### config.mk
export PLATFORM = ihp-sg13g2
export DESIGN_NAME = subword_store_unit_flat
export DESIGN_NICKNAME = d
export VERILOG_FILES = /design/src/rtl/subword_store_unit_if.sv /design/src/rtl/subword_store_unit.sv /design/src/flat_wrapper.sv
export SDC_FILE = /design/constraint.sdc
export NUM_CORES = 1
export LEC_CHECK = 0
export BUFFER_PORTS_ARGS = -buffer_cell sg13g2_buf_2
export CORE_MARGIN = 20
export CORE_UTILIZATION = 41
export CTS_BUF_LIST = sg13g2_buf_16
export DETAILED_ROUTE_END_ITERATION = 7
export HOLD_SLACK_MARGIN = 0.12
export MAX_ROUTING_LAYER = Metal4
export PLACE_DENSITY = 0.68
export SYNTH_ARGS = -nofsm -noshare
export SYNTH_HDL_FRONTEND = slang
export SYNTH_SLANG_ARGS = --single-unit
### constraint.sdc
create_clock -name CLK -period 1.2 [get_ports CLK]
set_clock_uncertainty 0.2 [all_clocks]
set_input_delay 0.12 -clock CLK [delete_from_list [all_inputs] [get_ports CLK]]
set_output_delay 0.12 -clock CLK [all_outputs]
set_load 0.02 [all_outputs]
### src/rtl/subword_store_unit_if.sv
// Store request / dmem bus bundle for subword_store_unit.
// The master side is the environment: the datapath issuing the store and the
// data memory answering it. The slave side is the store unit itself.
interface subword_store_unit_if;
   logic        req;
   logic [1:0]  size;
   logic [31:0] addr;
   logic [31:0] wdata;
   logic        busy;
   logic        done;
   logic        err;
   logic        mem_ren;
   logic        mem_wen;
   logic [31:0] mem_addr;
   logic [31:0] mem_store;
   logic [31:0] mem_load;
   logic        mem_ready;

   modport master (
      output req, size, addr, wdata, mem_load, mem_ready,
      input  busy, done, err, mem_ren, mem_wen, mem_addr, mem_store
   );

   modport slave (
      input  req, size, addr, wdata, mem_load, mem_ready,
      output busy, done, err, mem_ren, mem_wen, mem_addr, mem_store
   );
endinterface

### src/rtl/subword_store_unit.sv
// Turns sb/sh/sw store requests into word-only dmem transactions.
// Word stores write directly; byte/halfword stores read the aligned word,
// merge the new lane into it and write the word back.
module subword_store_unit #(
   parameter bit BIG_ENDIAN = 1'b1,
   parameter int WAIT_LIMIT = 0
) (
   input logic                 CLK,
   input logic                 nRST,
   subword_store_unit_if.slave bus
);

   typedef enum logic [2:0] {IDLE, READ, WRITE, DONE, ERR} state_t;

   localparam int CNT_W = (WAIT_LIMIT > 1) ? $clog2(WAIT_LIMIT) : 1;
   localparam logic [CNT_W-1:0] CNT_LAST = CNT_W'((WAIT_LIMIT > 0) ? WAIT_LIMIT - 1 : 0);

   state_t            state, state_next;
   logic [1:0]        size_q;
   logic [31:0]       addr_q;
   logic [31:0]       wdata_q;
   logic [31:0]       store_q;
   logic [CNT_W-1:0]  cnt;
   logic              bad_req;
   logic              timed_out;
   logic [31:0]       mask;
   logic [31:0]       lane_data;
   logic [31:0]       merged;
   logic              busy, done, err, mem_ren, mem_wen;

   // Byte-enable style mask of the lane being replaced inside the aligned word.
   function automatic logic [31:0] lane_mask(input logic [1:0] sz, input logic [1:0] off);
      logic [31:0] m;
      if (sz == 2'b10) begin
         if (BIG_ENDIAN) m = 32'hFF00_0000 >> {off, 3'b000};
         else            m = 32'h0000_00FF << {off, 3'b000};
      end else begin
         if (BIG_ENDIAN) m = off[1] ? 32'h0000_FFFF : 32'hFFFF_0000;
         else            m = off[1] ? 32'hFFFF_0000 : 32'h0000_FFFF;
      end
      return m;
   endfunction

   assign mask      = lane_mask(size_q, addr_q[1:0]);
   assign lane_data = (size_q == 2'b10) ? {4{wdata_q[7:0]}} : {2{wdata_q[15:0]}};
   assign merged    = (bus.mem_load & ~mask) | (lane_data & mask);
   assign timed_out = (WAIT_LIMIT > 0) && (cnt == CNT_LAST);

   // Classify the incoming request: misaligned or reserved size is an error.
   always_comb begin
      bad_req = 1'b0;
      case (bus.size)
         2'b00:   bad_req = (bus.addr[1:0] != 2'b00);
         2'b01:   bad_req = bus.addr[0];
         2'b10:   bad_req = 1'b0;
         default: bad_req = 1'b1;
      endcase
   end

   // State register; reset abandons any access in flight.
   always_ff @(posedge CLK) begin
      if (!nRST) state <= IDLE;
      else       state <= state_next;
   end

   // Next-state and control outputs; enables are decoded from state so
   // read and write can never overlap.
   always_comb begin
      state_next = state;
      busy       = 1'b1;
      done       = 1'b0;
      err        = 1'b0;
      mem_ren    = 1'b0;
      mem_wen    = 1'b0;
      case (state)
         IDLE: begin
            busy = 1'b0;
            if (bus.req) begin
               if (bad_req)                state_next = ERR;
               else if (bus.size == 2'b00) state_next = WRITE;
               else                        state_next = READ;
            end
         end
         READ: begin
            mem_ren = 1'b1;
            if (bus.mem_ready)  state_next = WRITE;
            else if (timed_out) state_next = ERR;
         end
         WRITE: begin
            mem_wen = 1'b1;
            if (bus.mem_ready)  state_next = DONE;
            else if (timed_out) state_next = ERR;
         end
         DONE: begin
            done       = 1'b1;
            state_next = IDLE;
         end
         ERR: begin
            err        = 1'b1;
            state_next = IDLE;
         end
         default: state_next = IDLE;
      endcase
   end

   // Request capture, merged-word latch and per-access wait counter.
   always_ff @(posedge CLK) begin
      if (!nRST) begin
         size_q  <= 2'b00;
         addr_q  <= 32'h0;
         wdata_q <= 32'h0;
         store_q <= 32'h0;
         cnt     <= '0;
      end else begin
         if (state == IDLE && bus.req) begin
            size_q  <= bus.size;
            addr_q  <= bus.addr;
            wdata_q <= bus.wdata;
         end
         if (state == READ && bus.mem_ready) store_q <= merged;
         if (state_next != state) begin
            cnt <= '0;
         end else if ((WAIT_LIMIT > 0) && (state == READ || state == WRITE) && !bus.mem_ready) begin
            cnt <= cnt + 1'b1;
         end
      end
   end

   assign bus.busy      = busy;
   assign bus.done      = done;
   assign bus.err       = err;
   assign bus.mem_ren   = mem_ren;
   assign bus.mem_wen   = mem_wen;
   assign bus.mem_addr  = {addr_q[31:2], 2'b00};
   assign bus.mem_store = (size_q == 2'b00) ? wdata_q : store_q;

endmodule
### src/flat_wrapper.sv
// flat-port wrapper written by rule: the top's interface ports become plain ports
module subword_store_unit_flat 
#(
   parameter bit BIG_ENDIAN = 1'b1,
   parameter int WAIT_LIMIT = 0
)
  (CLK, nRST, bus_req, bus_size, bus_addr, bus_wdata, bus_mem_load, bus_mem_ready, bus_busy, bus_done, bus_err, bus_mem_ren, bus_mem_wen, bus_mem_addr, bus_mem_store);
  subword_store_unit_if bus_i ();
  input logic CLK;
  input logic nRST;
  input wire logic [$bits(bus_i.req)-1:0] bus_req;
  input wire logic [$bits(bus_i.size)-1:0] bus_size;
  input wire logic [$bits(bus_i.addr)-1:0] bus_addr;
  input wire logic [$bits(bus_i.wdata)-1:0] bus_wdata;
  input wire logic [$bits(bus_i.mem_load)-1:0] bus_mem_load;
  input wire logic [$bits(bus_i.mem_ready)-1:0] bus_mem_ready;
  output wire logic [$bits(bus_i.busy)-1:0] bus_busy;
  output wire logic [$bits(bus_i.done)-1:0] bus_done;
  output wire logic [$bits(bus_i.err)-1:0] bus_err;
  output wire logic [$bits(bus_i.mem_ren)-1:0] bus_mem_ren;
  output wire logic [$bits(bus_i.mem_wen)-1:0] bus_mem_wen;
  output wire logic [$bits(bus_i.mem_addr)-1:0] bus_mem_addr;
  output wire logic [$bits(bus_i.mem_store)-1:0] bus_mem_store;
  assign bus_i.req = bus_req;
  assign bus_i.size = bus_size;
  assign bus_i.addr = bus_addr;
  assign bus_i.wdata = bus_wdata;
  assign bus_i.mem_load = bus_mem_load;
  assign bus_i.mem_ready = bus_mem_ready;
  assign bus_busy = bus_i.busy;
  assign bus_done = bus_i.done;
  assign bus_err = bus_i.err;
  assign bus_mem_ren = bus_i.mem_ren;
  assign bus_mem_wen = bus_i.mem_wen;
  assign bus_mem_addr = bus_i.mem_addr;
  assign bus_mem_store = bus_i.mem_store;
  subword_store_unit #(.BIG_ENDIAN(BIG_ENDIAN), .WAIT_LIMIT(WAIT_LIMIT)) u_core (.CLK(CLK), .nRST(nRST), .bus(bus_i));
endmodule
Yosys cells after proc, flatten, opt, wreduce, memory -nomap -nowiden
Index checks and enable logic that the tools add are counted.

Register bits: 101. Input port bits: 102. Output and inout bits: 69. Word-level logic and storage cells: 43.

Multiplexer cells: 16. Bitwise logic cells: 4. Shifts and indexed selects: 1. Reductions and logical operators: 7. Eq/ne operators: 10.

Operator list (number): $mux 32 (4); $and 32x32->32 (2); $not 32->32 (1); $or 32x32->32 (1); $shr 32x5->32 const A (1); $mux 3 (4); $pmux 3 s3 (1); $eq 3x2->1 const B (2); $ne 2x2->1 const B (3); $mux 1 (5); $eq 2x2->1 const B (2); $logic_not 2->1 (2); $eq 3x1->1 const B (1); $eq 3x3->1 const B (1); $logic_not 3->1 (1); $pmux 1 s3 (1); $reduce_and 3->1 (1); $eq 2x1->1 const B (1); $logic_and 1x1->1 (2); $mux 2 (1); $reduce_bool 2->1 (1).

Logic depth before layout (Yosys ltp)
Gate-level depths: netlist of the first run.

Depth after elaboration: 5. Gate-level depth with buffers: 8. Depth with buffers taken out: 4.

Worst setup path before layout of the first run
Ideal clock, no wire load.

Path type: register to register. Start: register u_core.state[0]. End: register u_core.wdata_q[0]. Path buffers: 4. Data required time: 883 ps. Library setup time: 117 ps. Path slack: 37 ps. Data arrival time: 846 ps. Stages on the path, launching flop included: 9. Period minus slack after synthesis: 1163 ps. Path through: dfrbpq_1 -> buf_4 -> nor2_2 -> nand3_1 -> buf_4 -> buf_16 -> buf_16 -> mux2_1 -> and2_1.

Word-level cells in the longest chain between the ends: 2.

RTL lines: from (decl) (RTL line subword_store_unit.sv:18) `state_t state, state_next;`; from (signal assigned) (RTL line subword_store_unit.sv:63) `else state <= state_next;`; $logic_not 3->1 (RTL line subword_store_unit.sv:115) `if (state == IDLE && bus.req) begin`; $logic_and 1x1->1 (RTL line subword_store_unit.sv:115); to (signal assigned) (RTL line subword_store_unit.sv:118) `wdata_q <= bus.wdata;`; to (decl) (RTL line subword_store_unit.sv:21) `logic [31:0] wdata_q;`.

Every way passes these cells. A chain may end at the register's enable or synchronous reset.

Worst setup path after layout of the first run
Start: register u_core.size_q[1]. End: output bus_mem_store[25].

Word-level cells in the longest chain between the ends: 2.

RTL lines: from (decl) (RTL line subword_store_unit.sv:19) `logic [1:0] size_q;`; from (signal assigned) (RTL line subword_store_unit.sv:116) `size_q <= bus.size;`; $logic_not 2->1 (RTL line subword_store_unit.sv:135) `assign bus.mem_store = (size_q == 2'b00) ? wdata_q : store_q;`; $mux 32 (RTL line subword_store_unit.sv:135); to (decl) (RTL line flat_wrapper.sv:23) `output wire logic [$bits(bus_i.mem_store)-1:0] bus_mem_store;`.

Every way passes these cells.

==> results of run 1 <==
logic make-up after synthesis:
group / Yosys count
multiplexers: 106
AND/OR/NAND/NOR: 214
flip-flops: 101
buffers and inverters: 81
other: 2
AO/OA/AOI/OAI: 26
per-stage QoR:
step	util	TNS [ns]
floorplan	-	0
global placement	0.524	-0.241
detailed placement	0.524	-0.730
CTS	0.639	-4.99
global route	0.653	-10.08
finish	0.653	-3.20
registers in the layout, indices dropped and copies added (netlist names):
register and flops:
u_core.wdata_q 32, u_core.state 3, u_core.size_q 2, u_core.store_q 32, u_core.addr_q 32
power groups by stage:
stage / sequential [mW] / clock (mW) / combinational (mW)
6_report: 5.00 / 3.09 / 1.89
2_1_floorplan: 4.97 / 0 / 1.06
5_1_grt: 5.02 / 3.25 / 2.00
4_1_cts: 5.00 / 3.15 / 1.80
3_5_place_dp: 5.03 / 0 / 1.49
3_3_place_gp: 5.02 / 0 / 1.47
placed cells by master (no fill, tap or decap), drive strengths merged:
cell and n:
dfrbpq 101, or3 1, tiehi 101, nand4 16, nand2 1, or2 1
o21ai 20, nand3 49, tielo 2, dlygate4sd3 101, mux2 106, buf 270
nor2 8, nor4 2, a21oi 4, nor3 52, a221oi 1, nor2b 3
and2 76, a21o 1, inv 16, nand3b 1, nand2b 4
worst max-delay path, stage by stage, from the launching register on:
cell and delay (ns):
dfrbpq_2 0.19, nor2_2 0.09, buf_8 0.12, buf_16 0.09, mux2_1 0.19, buf_8 0.10
cell type report:
class / count / area, µm²
inverters: 5 / 27.2
repair buffers: 354 / 4460
clock buffers: 17 / 771
tie cells: 103 / 748
flip-flops and latches: 101 / 4950
multi-input cells: 346 / 4330
fillers: 1098 / 8160
clock inverters: 11 / 59.9
metal layers:
layer	part of all wire	up-vias
Metal1	-	2604
Metal2	0.57	2254
Metal3	0.39	139
Metal5	0	-
Metal4	0.036	0
worst paths after layout:
kind | slack [ns] | start | endpoint | cells past startpoint
setup reg to reg | -0.03 | u_core.state[1] | u_core.addr_q[16] | 7
hold / removal | 0.11 | bus_mem_ready | u_core.store_q[14] | 6
hold reg to reg | 0.12 | u_core.store_q[25] | u_core.store_q[25] | 2
setup / recovery | -0.11 | u_core.size_q[1] | bus_mem_store[25] | 5
what timing repair did:
action,in CTS,in global routing
pin swaps,4,7
endpoints found under the setup margin,105,122
setup buffers,8,2
gates cloned,0,0
hold buffers,101,1
endpoints found under the hold margin,101,1
gates resized for setup,22,47
==> metrics.md, run 1 <==
| Metric | Value |
|---|---|
| Status | `finished with violations` |
| Failing checks | `max-fanout violations, negative setup slack` |
| Detailed-route via count | `approximately 5000` |
| Clock share of power | `0.310` |
| Max-fanout violation count | `1` |
| Minimum clock period | `roughly 1.3 ns` |
| List of most frequent post-synthesis cells | `mux2_1, dfrbpq_1, and2_1` |
| # setup viols final | `67` |
| Clock-pin slew on the worst setup and hold paths | `0.03 ns` |
| Area grow syn2layout | `54.1%` |
| Largest net degree at the start of global routing | `17` |
| Top cell type's share of synthesized area | `0.497` |
| IO Count | `171` |
| Clock Latency Late Sink | `~0.22 ns` |
| Crit path kind | `reg -> out` |
| Psw | `between 1.5 and 2 mW` |
| Post-synthesis simple-gate area fraction | `0.200` |
| Worst setup EP type | `output port` |
| Overflow after GRT | `0` |
| CTS Sinks | `a little over 100` |
| Relative slew slack | `0.918` |
| P_int | `between 8 and 9 mW` |
| Power Dens Cells | `between 600 and 700 nW/µm²` |
| Complex-gate fraction of the synthesized area | `0.0251` |
| Total Routing Usage GR | `0.121` |
| Num CTS Buffers | `17` |
| Clock buffer depth | `2` |
| Count leader, synth | `mux2_1` |
| Tap cells | `0` |
| Fin cells | `between 900 and 1000` |
| Max FO, Critical Path | `8` |
| Ant. Diodes | `0` |
| Design Area, Final | `roughly 15000 µm²` |
| Final Slew Violations | `0` |
| Grt Metal4 use | `0.00242` |
| Detail Route Metal4 WL | `~930 µm` |
| Share of cells above drive strength 1 | `0.299` |
| Mux cell area share after synthesis | `0.193` |
| Critical Path RT | `0.88 ns` |
| Metal2 WL | `around 15 mm` |
| Pre-CTS WS | `-0.0806 ns` |
| Metal2 Usage GRT | `0.236` |
| Routed length on Metal3 | `about 10 mm` |
| Die ar. | `between 30000 and 40000 µm²` |
| Peak VDD IR | `0.0112 V` |
| Worst-margin pin slew | `0.206 ns` |
| Worst min-delay path class | `in -> reg` |
| Global-route wire length before repair | `about 38 mm` |
| CTS tree | `built` |
| Placed Instances | `~800` |
| Max-cap violations | `0` |
| Routed Antenna Nets | `0` |
| Vias in the first global route | `~5300` |
| Vias per Instance | `~5.3` |
| Data arrival, critical path | `between 0.9 and 1 ns` |
| Biggest area consumer among synthesized cells | `dfrbpq_1` |
| Area contributors post-synth | `dfrbpq_1, mux2_1, and2_1` |
| Ys flop type | `dfrbpq_1` |
| Startpoint types | `flop` |
| Leakage | `approximately 660 nW` |
| DRT Pass-1 Iters | `4` |
| Sw Share | `0.191` |
| DR iter-0 viols | `~270` |
| Post-synthesis instance area | `9960 µm²` |
| RSZ-0062 raised after global routing | `true` |
| Total routed wirelength | `25.5 mm` |
| Comb power frac | `0.189` |
| Core Region | `roughly 24000 µm²` |
| Rows | `40` |
| Fin nets | `1030` |
| CTS H-tree lvls | `4` |
| Metal3 Use GR | `0.123` |
| Yosys warnings | `1` |
| Die Wd | `just under 200 µm` |
| Initial antenna violation count | `0` |
| GP Congestion | `a little under 0.7` |
| Top Usage Layer GRT | `Metal2` |
| WL/cell | `roughly 27 µm` |
| Worst Hold Slack | `between 0.1 and 0.15 ns` |
| Largest family of logic cells by synthesized area | `simple AND/OR/NAND/NOR gates` |
| Cells after synthesis | `530` |
| Residual DRC count | `0` |
| XOR/XNOR Fraction of Synth Area | `0` |
| Syn Area/Cell | `18.8 µm²` |
| Sequential share of power | `0.501` |
| Fin. Hold Viols | `0` |
| Seq/Total Area, Yosys | `0.497` |
| Yosys cell types | `30` |
| F_max | `763 MHz` |
| Overall Power | `9.97 mW` |
| Die Y | `between 150 and 200 µm` |
| Period utilisation layout | `1.09` |
| Placed Area | `approximately 12000 µm²` |
| Root buf cell | `buf_16` |
| Final worst slack | `-0.111 ns` |
| Initial Util | `0.424` |
| # port buffers | `around 170` |
| Detailed Place HPWL | `~19 mm` |
| Seq cells post-synth | `approximately 100` |
Power figures use the tool's default switching activity.
==> run 2, diff against run 1 <==
--- a/config.mk
+++ b/config.mk
@@ -11,8 +11,7 @@
 export CTS_BUF_LIST = sg13g2_buf_16
 export DETAILED_ROUTE_END_ITERATION = 7
 export HOLD_SLACK_MARGIN = 0.12
-export MAX_ROUTING_LAYER = Metal4
-export PLACE_DENSITY = 0.68
+export PLACE_DENSITY = 0.65
 export SYNTH_ARGS = -nofsm -noshare
 export SYNTH_HDL_FRONTEND = slang
 export SYNTH_SLANG_ARGS = --single-unit
==> constraint.sdc (replaced) <==
create_clock -name CLK -period 1.5 [get_ports CLK]
set_clock_uncertainty 0.2 [all_clocks]
set_input_delay 0.15 -clock CLK [delete_from_list [all_inputs] [get_ports CLK]]
set_output_delay 0.15 -clock CLK [all_outputs]
set_load 0.02 [all_outputs]
==> run 2 against run 1 <==
- the run ends with max-fanout violations unresolved
- combinational power down 32%
- register-to-register slack better by 0.12 ns
- non-clock buffer count shrank 27
- utilization shrank 4.0 points
- first-iteration DRC count is 26% lower
- cell area down 6.1%
- clock power fell by 20%
- critical path type is now in -> reg
- global-route usage decreased by 3.6 points
- total power fell by 22%
- sequential share of layout area increased by 2.1 points
- critical path depth up 2
- largest cell class unchanged
- via count fell by 4.0%
==> metrics.md, run 2 (same netlist as run 1, synthesis figures left out) <==
| Metric | Value |
|---|---|
| Area taken by multi-input logic gates | `4180 µm² (was 4330 µm²)` |
| Placed Area | `11900 µm² (was 12300 µm²)` |
| Fin cells | `910 (was 937)` |
| Ant. Diodes | `0 (unchanged)` |
| CTS H-tree lvls | `4 (unchanged)` |
| WL/cell | `26.8 µm (was 27.3 µm)` |
| Biggest regs | `u_core.addr_q: 32 flops, u_core.store_q: 32 flops, u_core.wdata_q: 32 flops (unchanged)` |
| Max FO, Critical Path | `8 (unchanged)` |
| Detailed Place HPWL | `18.7 mm (was 19.0 mm)` |
| Global-route wire length before repair | `36.8 mm (was 37.6 mm)` |
| Die ar. | `38400 µm² (unchanged)` |
| Most common cell on crit path | `nor3_1 (was buf_8)` |
| Core Region | `23500 µm² (unchanged)` |
| Critical Path RT | `1.39 ns (was 0.88 ns)` |
| Num CTS Buffers | `17 (unchanged)` |
| Residual DRC count | `0 (unchanged)` |
| Grt Metal4 use | `0.000460 (was 0.00242)` |
| Total Routing Usage GR | `0.0849 (was 0.121)` |
| Share of cells above drive strength 1 | `0.231 (was 0.299)` |
| Worst setup EP type | `flop (was output port)` |
| Metal2 Usage GRT | `0.223 (was 0.236)` |
| # port buffers | `168 (unchanged)` |
| Initial antenna violation count | `0 (unchanged)` |
| Worst hold endpoint | `u_core.store_q[14] (unchanged)` |
| Minimum clock period | `about 1.5 ns` |
| Filler cells | `1191 (was 1098)` |
| Area grow syn2layout | `44.6% (was 54.1%)` |
| Peak VDD IR | `0.0121 V (was 0.0112 V)` |
| IO Count | `171 (unchanged)` |
| Design Area, Final | `14400 µm² (was 15400 µm²)` |
| Crit-path slowest cell | `dlygate4sd3_1 (was dfrbpq_2)` |
| CTS tree | `built (unchanged)` |
| Hold path depth | `2 (was 6)` |
| Status | `finished with violations (unchanged)` |
| Detailed-route via count | `4798 (was 4997)` |
| Final Slew Violations | `0 (unchanged)` |
| Overflow after GRT | `0 (unchanged)` |
| Clock-pin slew on the worst setup and hold paths | `0.03 ns (about the same)` |
| Top Usage Layer GRT | `Metal2 (unchanged)` |
| R2R setup slack | `0.09 ns (was -0.03 ns)` |
| Clock Latency Late Sink | `0.22 ns (about the same)` |
| Initial Util | `0.424 (unchanged)` |
| CTS Sinks | `101 (unchanged)` |
| Failing checks | `max-fanout violations (was max-fanout violations, negative setup slack)` |
| FF/Latch Area | `4950 µm² (about the same)` |
| Largest net degree at the start of global routing | `17 (unchanged)` |
| Commonest cells after routing, fill and taps aside | `buf_2, mux2_1, dlygate4sd3_1, dfrbpq_1, tiehi (was buf_2, mux2_1, dlygate4sd3_1, tiehi, dfrbpq_1)` |
| RR Endpoint | `u_core.store_q[2] (was u_core.addr_q[16])` |
| F_max | `roughly 690 MHz` |
| Power Dens Cells | `537 nW/µm² (was 650 nW/µm²)` |
| Fin. Hold Viols | `0 (unchanged)` |
| DRT Pass-1 Iters | `4 (unchanged)` |
| Placed Instances | `781 (was 799)` |
| Reg-to-reg startpoint | `u_core.state[0] (was u_core.state[1])` |
| Worst Hold Slack | `0.123 ns (was 0.111 ns)` |
| Total routed wirelength | `24.4 mm (was 25.5 mm)` |
| Clock buffer depth | `2 (unchanged)` |
| Final worst slack | `0.0403 ns (was -0.111 ns)` |
| Vias in the first global route | `5172 (was 5272)` |
| FF-to-FF path depth | `5 (was 7)` |
| Overall Power | `7.74 mW (was 9.97 mW)` |
| Min-Delay Startpoint | `u_core.store_q[14] (was bus_mem_ready)` |
| Startpoint types | `input port (was flop)` |
| GP Congestion | `0.571 (was 0.686)` |
| Max-cap violations | `0 (unchanged)` |
| Pre-CTS WS | `0.0794 ns (was -0.0806 ns)` |
| Routed Antenna Nets | `0 (unchanged)` |
| Tap cells | `0 (unchanged)` |
| Die Wd | `196 µm (unchanged)` |
| Leading cell type in the layout, fill and taps excluded | `buf_2 (unchanged)` |
| Critical path cell sequence | `dlygate4sd3_1 -> buf_2 -> nand2b_2 -> or2_1 -> buf_1 -> nor3_1 -> nor3_1 (was nor2_2 -> buf_8 -> buf_16 -> mux2_1 -> buf_8)` |
| Metal3 Use GR | `0.127 (was 0.123)` |
| Post-CTS setup repair buffer count | `0 (was 8)` |
| Data arrival, critical path | `1.35 ns (was 0.99 ns)` |
| CP max stage delay | `0.35 ns (was 0.19 ns)` |
| Period utilisation layout | `0.973` |
| Crit path kind | `in -> reg (was reg -> out)` |
| Fin nets | `1003 (was 1030)` |
| Max-fanout violation count | `1 (unchanged)` |
| Rows | `40 (unchanged)` |
| Root buf cell | `buf_16 (unchanged)` |
| # setup viols final | `0 (was 67)` |
| Worst min-delay path class | `reg -> reg (was in -> reg)` |
| Leakage | `689 nW (was 658 nW)` |
| DR iter-0 viols | `202 (was 274)` |
| Worst-margin pin slew | `0.378 ns (was 0.206 ns)` |
| Die Y | `196 µm (unchanged)` |
| Vias per Instance | `5.27 (was 5.33)` |
| Relative slew slack | `0.849 (was 0.918)` |
run 2: cell types whose count changed in the layout (fill, tap and decap cells not counted), moves of 3 or more:
cell | before | now
buf_1 | 27 | 41
nor2_2 | 6 | 3
dfrbpq_1 | 98 | 101
nor2_1 | 2 | 5
buf_8 | 31 | 2
nor3_2 | 21 | 1
nor3_1 | 31 | 51
dfrbpq_2 | 3 | 0
buf_4 | 15 | 5
run 2: critical path: cells and delay by family:
family / cells / cell delay [ns]
buf+inv: 3 / 0.64
simple gates: 4 / 0.56
run 2: area by class of cell:
class	count	share of cell area
repair buffers	327	0.255
multi-input cells	346	0.290
clock inverters	11	0.00415
tie cells	103	0.0519
inverters	5	0.00189
clock buffers	17	0.0535
flip-flops and latches	101	0.343
run 2: metrics by stage:
stage                util  setup TNS [ns]
floorplan               -               0
global route        0.613        -0.00476
CTS                 0.613               0
detailed placement  0.506               0
finish              0.613               0
global placement    0.506               0
run 2: worst max path at each step:
stage                         endpoint              from  cells after the start  slack, ns
floorplan            u_core.wdata_q[0]   u_core.state[0]                      8       0.34
global placement    u_core.wdata_q[29]   u_core.state[0]                      6       0.15
detailed placement  u_core.wdata_q[30]   u_core.state[0]                      6       0.08
CTS                   bus_mem_store[2]  u_core.size_q[1]                      4     0.0005
global route         u_core.store_q[3]     bus_mem_ready                      7     -0.005
finish               u_core.store_q[2]     bus_mem_ready                      7       0.04
run 2: power by group:
group          internal [mW]  switching, mW
logic                  0.722          0.563
clock network           1.66          0.800
registers               3.90         0.0948
run 2: timing repair:
action,4_1_cts,5_1_grt
pin swaps,0,1
cloned,0,0
gates resized for setup,1,8
endpoints found under the hold margin,101,0
endpoints found under the setup margin,1,32
hold buffers,103,0
run 2: per-layer routing:
layer / wire [µm] / up-vias
Metal5: 0 / -
Metal4: 717 / 0
Metal3: 10100 / 94
Metal2: 13600 / 2152
Metal1: - / 2552
==> run 3, diff against run 2 <==
--- a/config.mk
+++ b/config.mk
@@ -6,12 +6,11 @@
 export NUM_CORES = 1
 export LEC_CHECK = 0
 export BUFFER_PORTS_ARGS = -buffer_cell sg13g2_buf_2
-export CORE_MARGIN = 20
-export CORE_UTILIZATION = 41
+export CORE_UTILIZATION = 50
 export CTS_BUF_LIST = sg13g2_buf_16
 export DETAILED_ROUTE_END_ITERATION = 7
 export HOLD_SLACK_MARGIN = 0.12
-export PLACE_DENSITY = 0.65
+export PLACE_DENSITY_LB_ADDON = 0.08
 export SYNTH_ARGS = -nofsm -noshare
 export SYNTH_HDL_FRONTEND = slang
 export SYNTH_SLANG_ARGS = --single-unit
==> run 3 against run 2 <==
- the run still ends with max-fanout violations unresolved
- register-to-register slack barely moved
- critical endpoint is now u_core.store_q[22]
- sequential share of layout area fell by 0.27 points
- die area fell by 19%
- largest power group unchanged
==> metrics.md, run 3 (same netlist as run 1, synthesis figures left out) <==
| Metric | Value |
|---|---|
| Overflow after GRT | `0 (unchanged)` |
| F_max | `696 MHz (was 685 MHz)` |
| Power Dens Cells | `533 nW/µm² (was 537 nW/µm²)` |
| Rows | `36 (was 40)` |
| Failing checks | `max-fanout violations (unchanged)` |
| Detailed-route via count | `4861 (was 4798)` |
| Biggest regs | `u_core.addr_q: 32 flops, u_core.store_q: 32 flops, u_core.wdata_q: 32 flops (unchanged)` |
| Die Y | `176 µm (was 196 µm)` |
| Min-Delay Startpoint | `u_core.store_q[24] (was u_core.store_q[14])` |
| DR iter-0 viols | `288 (was 202)` |
| Root buf cell | `buf_16 (unchanged)` |
| Most common cell on crit path | `nor3_1 (unchanged)` |
| Filler cells | `788 (was 1191)` |
| Clock Latency Late Sink | `0.21 ns (was 0.22 ns)` |
| Period utilisation layout | `0.957 (was 0.973)` |
| Leading cell type in the layout, fill and taps excluded | `buf_2 (unchanged)` |
| Initial Util | `0.521 (was 0.424)` |
| Final Slew Violations | `0 (unchanged)` |
| Clock-pin slew on the worst setup and hold paths | `0.03 ns (about the same)` |
| Minimum clock period | `1.44 ns (was 1.46 ns)` |
| Fin. Hold Viols | `0 (unchanged)` |
| Routed Antenna Nets | `0 (unchanged)` |
| Reg-to-reg startpoint | `u_core.state[0] (unchanged)` |
| Crit-path slowest cell | `dlygate4sd3_1 (unchanged)` |
| Max FO, Critical Path | `8 (unchanged)` |
| Critical path buffers and inverters | `3 (unchanged)` |
| Post-CTS setup repair buffer count | `0 (unchanged)` |
| Vias in the first global route | `5148 (was 5172)` |
| Ant. Diodes | `0 (unchanged)` |
| Worst hold endpoint | `u_core.store_q[24] (was u_core.store_q[14])` |
| Max-cap violations | `0 (unchanged)` |
| Worst min-delay path class | `reg -> reg (unchanged)` |
| Hold path depth | `2 (unchanged)` |
| CTS tree | `built (unchanged)` |
| Commonest cells after routing, fill and taps aside | `buf_2, dlygate4sd3_1, mux2_1 (was buf_2, mux2_1, dlygate4sd3_1, dfrbpq_1, tiehi)` |
| Global-route wire length before repair | `35.9 mm (was 36.8 mm)` |
| Final core occ | `0.759 (was 0.613)` |
| Largest net degree at the start of global routing | `17 (unchanged)` |
| Clock buffer depth | `2 (unchanged)` |
| Cell family with most CP delay | `buffers and inverters (unchanged)` |
| CTS H-tree lvls | `4 (unchanged)` |
| # setup viols final | `0 (unchanged)` |
| RSZ-0062 raised after global routing | `false` |
| Setup crit start | `bus_mem_ready (unchanged)` |
| # port buffers | `168 (unchanged)` |
| R2R setup slack | `0.09 ns (about the same)` |
| Crit path kind | `in -> reg (unchanged)` |
| Die Wd | `176 µm (was 196 µm)` |
| Max-fanout violation count | `1 (unchanged)` |
| Total Routing Usage GR | `0.102 (was 0.0849)` |
| Setup TNS | `0 ns (unchanged)` |
| DRT Pass-1 Iters | `4 (unchanged)` |
| Data arrival, critical path | `1.33 ns (was 1.35 ns)` |
| Core Region | `19100 µm² (was 23500 µm²)` |
| Share of cells above drive strength 1 | `0.227 (was 0.231)` |
| Area grow syn2layout | `45.8% (was 44.6%)` |
| FF/Latch Area | `4950 µm² (unchanged)` |
| CP max stage delay | `0.36 ns (was 0.35 ns)` |
| Residual DRC count | `0 (unchanged)` |
| Startpoint types | `input port (unchanged)` |
| RR Endpoint | `u_core.addr_q[27] (was u_core.store_q[2])` |
| Die ar. | `31000 µm² (was 38400 µm²)` |
| Critical path cell sequence | `dlygate4sd3_1 -> buf_2 -> nand2b_2 -> or2_2 -> buf_1 -> nor3_1 -> nor3_1 (was dlygate4sd3_1 -> buf_2 -> nand2b_2 -> or2_1 -> buf_1 -> nor3_1 -> nor3_1)` |
| IO Count | `171 (unchanged)` |
| Num CTS Buffers | `17 (unchanged)` |
| CTS Sinks | `101 (unchanged)` |
| FF-to-FF path depth | `6 (was 5)` |
| Vias per Instance | `5.30 (was 5.27)` |
| Tap cells | `0 (unchanged)` |
| Initial antenna violation count | `0 (unchanged)` |
| Area taken by multi-input logic gates | `4180 µm² (about the same)` |
| Crit path depth | `7 (unchanged)` |
| Critical Path RT | `1.39 ns (about the same)` |
| Fin nets | `1010 (was 1003)` |
| WL/cell | `25.6 µm (was 26.8 µm)` |
| Status | `finished with violations (unchanged)` |
| Relative slew slack | `0.845 (was 0.849)` |
| GP Congestion | `0.524 (was 0.571)` |
| Leakage | `420 nW (was 689 nW)` |
| Total routed wirelength | `23.5 mm (was 24.4 mm)` |
| Peak VDD IR | `0.00948 V (was 0.0121 V)` |
| Worst-margin pin slew | `0.390 ns (was 0.378 ns)` |
| Detailed Place HPWL | `17.3 mm (was 18.7 mm)` |
| Worst setup EP type | `flop (unchanged)` |
[run 3: changes by cell type in the layout (fill, tap and decap cells not counted)]
cell,delta
buf_2,+1
buf_4,-4
dlygate4sd2_1,+2
dlygate4sd3_1,+8
or2_1,-1
or2_2,+1
[run 3: per-layer routing]
layer,track usage,wire length (µm),vias up
Metal1,-,-,2557
Metal2,0.266,12800,2204
Metal3,0.151,9820,98
Metal4,0.00423,826,2
Metal5,0,12,-
[run 3: final cells by class]
cell class              instances  share of cell area
tie cells                     103              0.0515
clock inverters                11             0.00412
repair buffers                334               0.261
inverters                       5             0.00187
multi-input cells             346               0.288
clock buffers                  17              0.0531
flip-flops and latches        101               0.341
[run 3: how the worst max path moves through the flow]
| stage | endpoint | slack [ns] |
|---|---|---|
| finish | u_core.store_q[22] | 0.06 |
| global route | u_core.addr_q[28] | 0.007 |
| CTS | bus_mem_store[28] | 0.01 |
| floorplan | u_core.wdata_q[0] | 0.34 |
| detailed placement | u_core.wdata_q[22] | 0.09 |
| global placement | u_core.wdata_q[22] | 0.14 |
[run 3: worst reg2reg max path, delay by kind of cell (launching register included)]
kind / cells / stage delay (ns)
buf+inv: 2 / 0.36
flops: 1 / 0.24
mux: 1 / 0.18
simple gates: 3 / 0.31
[run 3: power breakdown]
part / switching (mW) / total (mW) / internal [mW]
sequential: 0.0934 / 4.00 / 3.90
combinational: 0.557 / 1.28 / 0.726
clock: 0.811 / 2.47 / 1.66
[run 3: stage by stage]
step                area, µm²  setup WS, ns  hold slack, ns  power (mW)  instances
floorplan               10700         0.337          0.0348        4.83        631
global placement        11800         0.143           0.109        5.09        778
detailed placement      11800        0.0915           0.118        5.11        778
CTS                     14500        0.0106           0.120        7.78        918
global route            14500       0.00692           0.148        7.99        917
finish                  14500        0.0640           0.114        7.75        917
[run 3: timing repair]
item	4_1_cts	5_1_grt
resized for setup	3	9
pin swaps	0	1
hold buffers	112	0
hold endpoints to repair	101	0
endpoints found under the setup margin	19	48
